`src/rtl/booth_mul_seq.sv`:
```
// rtl/booth_mul_seq.sv - sequential signed radix-2 Booth multiplier with start/busy/done handshake
// Optional BOOTH_EARLY_TERM_EN: finish early once all remaining Booth pairs are 00/11.
module booth_mul_seq #(
  parameter int BIT_LEN = 4
) (
  input  logic                   clk,
  input  logic                   rst,
  input  logic                   start,
  input  logic [BIT_LEN-1:0]     in1,
  input  logic [BIT_LEN-1:0]     in2,
  output logic                   busy,
  output logic                   done,
  output logic [2*BIT_LEN-1:0]   out
);

  localparam int CW = $clog2(BIT_LEN + 1);

  typedef enum logic [1:0] {IDLE, CALC, DONE} state_t;

  state_t             state;
  logic [BIT_LEN-1:0] a;
  logic [BIT_LEN-1:0] b;
  logic [BIT_LEN:0]   x;
  logic               q;
  logic [CW-1:0]      cnt;

  logic [BIT_LEN:0]   a_ext;
  logic [BIT_LEN:0]   x_sum;
  logic [BIT_LEN:0]   x_nxt;
  logic [BIT_LEN-1:0] b_nxt;
  logic [CW-1:0]      cnt_nxt;

  // One extra accumulator bit keeps -2^(n-1) * -2^(n-1) exact.
  assign a_ext = {a[BIT_LEN-1], a};

  always_comb begin
    case ({b[0], q})
      2'b10:   x_sum = x - a_ext;
      2'b01:   x_sum = x + a_ext;
      default: x_sum = x;
    endcase
  end

  assign x_nxt   = {x_sum[BIT_LEN], x_sum[BIT_LEN:1]};
  assign b_nxt   = {x_sum[0], b[BIT_LEN-1:1]};
  assign cnt_nxt = cnt - CW'(1);

`ifdef BOOTH_EARLY_TERM_EN
  logic                        rem_uniform;
  logic signed [2*BIT_LEN:0]   xb_sh;

  // Remaining pairs are all 00/11 when the unconsumed B bits all equal q.
  always_comb begin
    rem_uniform = 1'b1;
    for (int i = 0; i < BIT_LEN; i++) begin
      if (CW'(i) < cnt && b[i] != q) rem_uniform = 1'b0;
    end
  end

  assign xb_sh = $signed({x, b}) >>> cnt;
`endif

  always_ff @(posedge clk) begin
    if (rst) begin
      state <= IDLE;
      busy  <= 1'b0;
      done  <= 1'b0;
      out   <= '0;
      a     <= '0;
      b     <= '0;
      x     <= '0;
      q     <= 1'b0;
      cnt   <= '0;
    end else begin
      done <= 1'b0;
      case (state)
        IDLE: begin
          if (start) begin
            a     <= in1;
            b     <= in2;
            x     <= '0;
            q     <= 1'b0;
            cnt   <= CW'(BIT_LEN);
            busy  <= 1'b1;
            state <= CALC;
          end
        end
        CALC: begin
`ifdef BOOTH_EARLY_TERM_EN
          if (rem_uniform) begin
            x     <= xb_sh[2*BIT_LEN:BIT_LEN];
            b     <= xb_sh[BIT_LEN-1:0];
            cnt   <= '0;
            out   <= xb_sh[2*BIT_LEN-1:0];
            done  <= 1'b1;
            state <= DONE;
          end else
`endif
          begin
            x   <= x_nxt;
            b   <= b_nxt;
            q   <= b[0];
            cnt <= cnt_nxt;
            if (cnt_nxt == '0) begin
              out   <= {x_nxt[BIT_LEN-1:0], b_nxt};
              done  <= 1'b1;
              state <= DONE;
            end
          end
        end
        DONE: begin
          busy  <= 1'b0;
          state <= IDLE;
        end
        default: begin
          busy  <= 1'b0;
          state <= IDLE;
        end
      endcase
    end
  end

endmodule

```
`config.mk`:
```
export PLATFORM = asap7
export DESIGN_NAME = booth_mul_seq
export DESIGN_NICKNAME = d
export VERILOG_FILES = /design/src/rtl/booth_mul_seq.sv
export SDC_FILE = /design/constraint.sdc
export NUM_CORES = 1
export LEC_CHECK = 0
export CAP_MARGIN = 20
export CORE_ASPECT_RATIO = 0.7
export CORE_MARGIN = 2.5
export CORE_UTILIZATION = 25
export CORNER = BC
export CTS_BUF_LIST = BUFx4_ASAP7_75t_R BUFx8_ASAP7_75t_R
export CTS_CLUSTER_DIAMETER = 25
export DETAILED_ROUTE_END_ITERATION = 10
export DONT_BUFFER_PORTS = 1
export HOLD_SLACK_MARGIN = 8.0
export PLACE_DENSITY_LB_ADDON = 0.2
export SETUP_SLACK_MARGIN = 10.0
export SLEW_MARGIN = 20
export SYNTH_ARGS = -nofsm -noshare
export SYNTH_HDL_FRONTEND = slang
export SYNTH_SLANG_ARGS = --single-unit
```
`constraint.sdc`:
```
# times in ps, capacitances in fF
create_clock -name clk -period 275 [get_ports clk]
set_input_delay 13.75 -clock clk [delete_from_list [all_inputs] [get_ports clk]]
set_output_delay 13.75 -clock clk [all_outputs]
set_load 2 [all_outputs]
```
==> impl_summary.log, run 1 <==
[metrics] total of buffers placed on input and output ports: 0
[metrics] area of the placeable core: 78.7 um^2
[metrics] I/O pin cnt: 21
[metrics] minimum clock period: 254 ps
[metrics] final design area excluding fillers: 24.4 um^2
[metrics] Initial DRC Count: 43
[metrics] global-route wire length before repair: 691 um
[metrics] setup repair after global routing missed its margin: no
[metrics] mean routed wirelength per cell: 1.80 um
[metrics] xor and xnor fraction of the mapped netlist area: 6.44%
[metrics] post-route fraction of the period consumed by the critical path: 92.2%
[metrics] flip-flop and latch count after synthesis: 28
[metrics] most common cell after layout, fill and taps aside: BUFx2
[metrics] top library cells by usage in the layout, fill and taps aside: BUFx2 (31), DFFHQNx1 (27), INVx1 (24)
[metrics] final routed DRC violation total: 0
[metrics] average via count per standard cell: 5.91
[metrics] vias in the first global route: 1350
[metrics] top sig layer: M5
[metrics] Area Overhead vs Synth: 18.5%
[metrics] routability congestion estimate: 0.533
[metrics] number of slew-limit violations in the final report: 0
[metrics] worst relative slew slack: 71.2%
[metrics] Arr. time, crit path: 291 ps
[metrics] cell area after placement: 21.8 um^2
[metrics] actual slew at the worst max-slew pin: 92.2 ps
[metrics] Routed Wire Length: 424 um
[metrics] Synthesis Warnings: 1
[metrics] Clock Power Share: 22.6%
[metrics] die area: 200 um^2
[metrics] Routed M2 length: 192 um
[metrics] first-pass iteration count of the detailed router: 2
[metrics] # setup viols final: 0
[metrics] global-route usage over all layers: 2.65%
[metrics] Pwr per Cell Area: 14100 nW/um^2
[metrics] required time reported for the critical path endpoint: 312 ps
[metrics] top fanout value on the critical path: 5
[metrics] clock latency on the worst-skew pair: 42 ps
[metrics] number of buffers on the longest clock path: 2
[metrics] DR vias: 1394
[metrics] TritonCTS Buffers: 3
[metrics] worst setup path category: register to register
[metrics] initial cell density of the core: 26.2%
[metrics] Total Negative Setup Slacks: 0 ps
[metrics] CTS tree: done
[metrics] wire length on M3: 187 um
[metrics] diode count: 0
[metrics] area fraction in and, or, nand and nor cells after synthesis: 16.8%
[metrics] HP Class: primary input to register
[metrics] final net count: 196
[metrics] clock slew at reported path FFs: 23 ps
[metrics] Cell Int Power: 0.241 mW
[metrics] count of final hold-check violations: 0
[metrics] total congestion overflow after global routing: 0
[metrics] clock sinks: 28
[metrics] critical path startpoint category: register
[metrics] Net Sw Frac: 30.3%
[metrics] CTS root buf: BUFx4
[metrics] Adder-Cell Fraction of Synth Area: 2.62%
[metrics] achievable clock frequency: 3.94 GHz
[metrics] M4 WL post-DR: 38 um
[metrics] crit path capture type: register
[metrics] result of the run: completed
[metrics] die height: 12.6 um
[metrics] share of post-route cells with drive strength above 1: 39.0%
[metrics] H-tree levels: 1
[metrics] Post-Route Skew: 2.76 ps
[metrics] maximum capacitance violations: 0
[metrics] fraction of the yosys area taken by sequential cells: 39.6%
[metrics] maximum resistive drop on vdd: 3960 uV
[metrics] dominant combinational cell family by area after synthesis: compound AO/OA/AOI/OAI gates
[metrics] fraction of the mapped netlist area in compound gates: 25.9%
[metrics] die span in x: 15.9 um
[metrics] combinational group share of total power: 27.1%
[metrics] Pleak: 14.1 nW
[metrics] number of distinct library cells after synthesis: 31
[metrics] half-perimeter wire length after placement: 323 um
[metrics] standard-cell row count: 27
[metrics] maximum number of pins on one net before global-route repair: 17
[metrics] part of the power in registers: 50.3%
[metrics] synthesized instance count: 152
[metrics] total net switching power: 0.104 mW
[metrics] mapped cell area: 20.6 um^2
[metrics] number of nets still failing antenna checks after routing: 0
[metrics] Syn Nets: 165
[metrics] post-synthesis area per instance: 0.136 um^2
[metrics] Worst Hold Slack: 12.4 ps
## through the flow
step           util (%)  worst slack [ps]  std cells  power (mW)
6_report           31.0              21.5        236       0.345
3_3_place_gp       27.6              30.7        201       0.259
4_1_cts            31.0              17.7        236       0.349
2_1_floorplan         -              35.6        152       0.255
5_1_grt            31.0              11.9        236       0.357
3_5_place_dp       27.6              27.8        201       0.260
## worst paths after layout
check,depth (start not counted),start,slack (ps),to
setup / recovery,11,q,21,x[2]
hold / removal,5,rst,12,cnt[1]
setup reg to reg,11,q,21,x[2]
hold reg to reg,1,out[6],36,out[6]
## final cells by class
type	count	area, um^2
Clock buffer	3	0.306
Clock inverter	1	0.0729
Fill cell	385	54.3
Inverter	26	1.20
Multi-Input combinational cell	91	10.7
Sequential cell	28	8.18
Tap cell	54	1.57
Timing Repair Buffer	33	2.43
## flip-flops by register name (all words and copies together), names as in the netlist
signal,cells
a,4
b,4
busy,1
cnt,3
done,1
out,8
q,1
state,2
x,4
## what timing repair did
item                                   in CTS  in global routing
setup endpoints to repair                   0                  1
setup buffers                               0                  0
hold buffers                               31                  0
resized for setup                           0                  1
endpoints found under the hold margin      24                  0
## synth_stat cells
library cell / instances / share of area, %
XNOR2x1: 2 / 1.7
INVx1: 24 / 5.1
FAx1: 2 / 2.0
BUFx2: 5 / 1.8
NOR2x1: 2 / 0.85
BUFx3: 1 / 0.42
XOR2x2: 2 / 1.6
OA21x2: 4 / 2.0
OR3x1: 6 / 2.5
DFFHQNx1: 28 / 40
AOI21x1: 3 / 1.7
AO21x1: 7 / 3.0
AO22x2: 1 / 0.71
AO32x1: 2 / 1.1
AND4x2: 1 / 0.57
NAND3x1: 1 / 0.78
OAI21x1: 5 / 2.8
AOI211x1: 4 / 3.4
XNOR2x2: 3 / 2.3
INVx3: 2 / 0.71
AND2x2: 8 / 3.4
NAND3x2: 1 / 1.4
AO21x2: 1 / 0.50
XOR2x1: 1 / 0.85
OA211x2: 9 / 5.1
AO22x1: 1 / 0.64
AND3x1: 5 / 2.1
BUFx6f: 1 / 0.71
OAI22x1: 7 / 5.0
MAJx2: 1 / 0.64
NAND2x1: 12 / 5.1
## cell families after synthesis
logic type | count (synthesis)
AOI/OAI and AO/OA | 44
and+or+nand+nor | 36
buffers and inverters | 33
DFF | 28
xor gates and xnor gates | 8
adders and majority gates | 3
## critical path: stages, from the launching register on
cell and delay [ps]:
DFFHQNx2 56, INVx3 11, AO21x1 15, XOR2x2 27, FAx1 20, INVx1 14, FAx1 19, XOR2x1 23
AND3x1 18, OR3x1 23, AOI21x1 8, BUFx2 14
## routing by layer
layer  up-vias  GRT usage (%)
M1         557              -
M2         778           6.36
M3          49           4.61
M4          10           1.60
M5           0          0.377
M6           0              0
M7           -              0
## power groups by stage
stage / clock network [mW] / registers [mW] / logic [mW]
6_report: 0.0781 / 0.174 / 0.0936
3_3_place_gp: 0 / 0.180 / 0.0795
3_5_place_dp: 0 / 0.180 / 0.0802
2_1_floorplan: 0 / 0.179 / 0.0757
5_1_grt: 0.0844 / 0.174 / 0.0986
4_1_cts: 0.0811 / 0.174 / 0.0940
(Power assumes the default switching activity.)
==> run 2: changes to the inputs <==
- CORE_MARGIN: 2.5 -> 1
- CTS_BUF_LIST: BUFx4_ASAP7_75t_R BUFx8_ASAP7_75t_R -> not set
==> impl_summary.log, run 2 (synthesis results as in run 1) <==
[metrics] minimum clock period: 253 ps
[metrics] Area Overhead vs Synth: 18.5%
[metrics] wire length on M3: 159 um
[metrics] clock latency on the worst-skew pair: 42 ps
[metrics] # setup viols final: 0
[metrics] setup repair after global routing missed its margin: no
[metrics] maximum resistive drop on vdd: 3640 uV
[metrics] achievable clock frequency: 3.95 GHz
[metrics] die height: 9.60 um
[metrics] Total Negative Setup Slacks: 0 ps
[metrics] r2r endpoint: x[2]
[metrics] clock slew at reported path FFs: 23 ps
[metrics] area occupied by multi-input gates: 10.7 um^2
[metrics] Worst R2R Setup Slack: 22 ps
[metrics] global-route wire length before repair: 650 um
[metrics] total congestion overflow after global routing: 0
[metrics] source of the worst register-to-register timing path: q
[metrics] M4 WL post-DR: 28 um
[metrics] end of the worst hold path: cnt[1]
[metrics] vias in the first global route: 1388
[metrics] global-route usage over all layers: 4.18%
[metrics] diode count: 0
[metrics] count of final hold-check violations: 0
[metrics] most common cell after layout, fill and taps aside: BUFx2
[metrics] top sig layer: M5
[metrics] CTS root buf: BUFx4
[metrics] number of nets still failing antenna checks after routing: 0
[metrics] first-pass iteration count of the detailed router: 2
[metrics] average via count per standard cell: 5.75
[metrics] share of post-route cells with drive strength above 1: 39.0%
[metrics] Routed Wire Length: 388 um
[metrics] area of the placeable core: 78.7 um^2
[metrics] number of filler cells placed in the layout: 363
[metrics] DR vias: 1356
[metrics] cell area after placement: 21.8 um^2
[metrics] worst setup path category: register to register
[metrics] Pleak: 14.1 nW
[metrics] maximum number of pins on one net before global-route repair: 17
[metrics] final routed DRC violation total: 0
[metrics] flip-flop count of the largest register, all copies and words added: 8
[metrics] area taken by flip-flops and latches: 8.18 um^2
[metrics] half-perimeter wire length after placement: 286 um
[metrics] CTS tree: done
[metrics] required time reported for the critical path endpoint: 312 ps
[metrics] top library cells by usage in the layout, fill and taps aside: BUFx2 (31), DFFHQNx1 (27), INVx1 (24)
[metrics] WHS Path Cells: 5
[metrics] maximum capacitance violations: 0
[metrics] die area: 123 um^2
[metrics] Initial DRC Count: 19
[metrics] standard-cell row count: 27
[metrics] H-tree levels: 1
[metrics] clock sinks: 28
[metrics] actual slew at the worst max-slew pin: 93.0 ps
[metrics] HP Class: primary input to register
[metrics] initial cell density of the core: 26.2%
[metrics] Routed M2 length: 190 um
[metrics] top fanout value on the critical path: 5
[metrics] result of the run: completed
[metrics] crit path capture type: register
[metrics] Arr. time, crit path: 290 ps
[metrics] Pwr per Cell Area: 14100 nW/um^2
[metrics] worst relative slew slack: 70.9%
[metrics] critical path startpoint category: register
[metrics] number of buffers on the longest clock path: 2
[metrics] routability congestion estimate: 0.514
[metrics] number of slew-limit violations in the final report: 0
[metrics] number of cell instances on the worst register-to-register path: 11
[metrics] mean routed wirelength per cell: 1.64 um
[metrics] Worst Hold Launch: rst
[metrics] final design area excluding fillers: 24.4 um^2
[metrics] die span in x: 12.9 um
[metrics] largest reg by FF count: out
[metrics] total of buffers placed on input and output ports: 0
[metrics] final net count: 196
[metrics] TritonCTS Buffers: 3
[metrics] I/O pin cnt: 21
[metrics] post-route fraction of the period consumed by the critical path: 92.0%
[metrics] Post-Route Skew: 2.96 ps
==> run 2: cell counts in the layout (fill, tap and decap cells not counted) <==
Identical to the previous run, type by type.
==> run 2: final cells by class <==
cell class / instances / share of cell area, %
inverters: 26 / 4.90
well taps: 54 / 6.45
multi-input cells: 91 / 43.6
repair buffers: 33 / 9.97
clock inverters: 1 / 0.299
clock buffers: 3 / 1.25
flip-flops and latches: 28 / 33.5
==> run 2: power breakdown <==
group | internal [mW] | switching (mW) | leakage, nW
logic | 0.0475 | 0.0459 | 9.18
registers | 0.165 | 0.00889 | 4.60
clock network | 0.0286 | 0.0496 | 0.277
total | 0.241 | 0.104 | 14.1
==> run 2: critical path: stages, from the launching register on <==
cell	delay, ps
DFFHQNx2	56
INVx3	10
AO21x1	15
XOR2x2	27
FAx1	20
INVx1	14
FAx1	19
XOR2x1	23
AND3x1	18
OR3x1	23
AOI21x1	8
BUFx2	14
==> run 2: worst max path at each step <==
stage                     from  endpoint
final                        q      x[2]
after global routing         q      x[2]
after CTS                    q      x[2]
after detailed placement     q      x[2]
after global placement       q      x[2]
after floorplan              q      x[2]
==> run 2: timing repair <==
action	in CTS	in global routing
resized for setup	0	1
hold endpoints to repair	24	0
hold buffers	31	0
setup buffers	0	0
setup endpoints to repair	0	1
==> run 2: stage by stage <==
stage / power [mW] / worst slack, ps / utilization, % / hold WS [ps] / std cells
6_report: 0.345 / 22.0 / 31.0 / 13.3 / 236
3_3_place_gp: 0.259 / 30.7 / 27.6 / 9.51 / 201
4_1_cts: 0.347 / 18.4 / 31.0 / 13.1 / 236
3_5_place_dp: 0.260 / 28.4 / 27.6 / 9.53 / 201
5_1_grt: 0.357 / 13.3 / 31.0 / 13.6 / 236
2_1_floorplan: 0.255 / 35.6 / - / 24.8 / 152
==> run 2: routing by layer <==
metal / vias up / GRT usage, %
M1: 559 / -
M2: 725 / 10.3
M3: 61 / 7.42
M4: 11 / 1.88
M5: 0 / 0.768
M6: 0 / 0
M7: - / 0
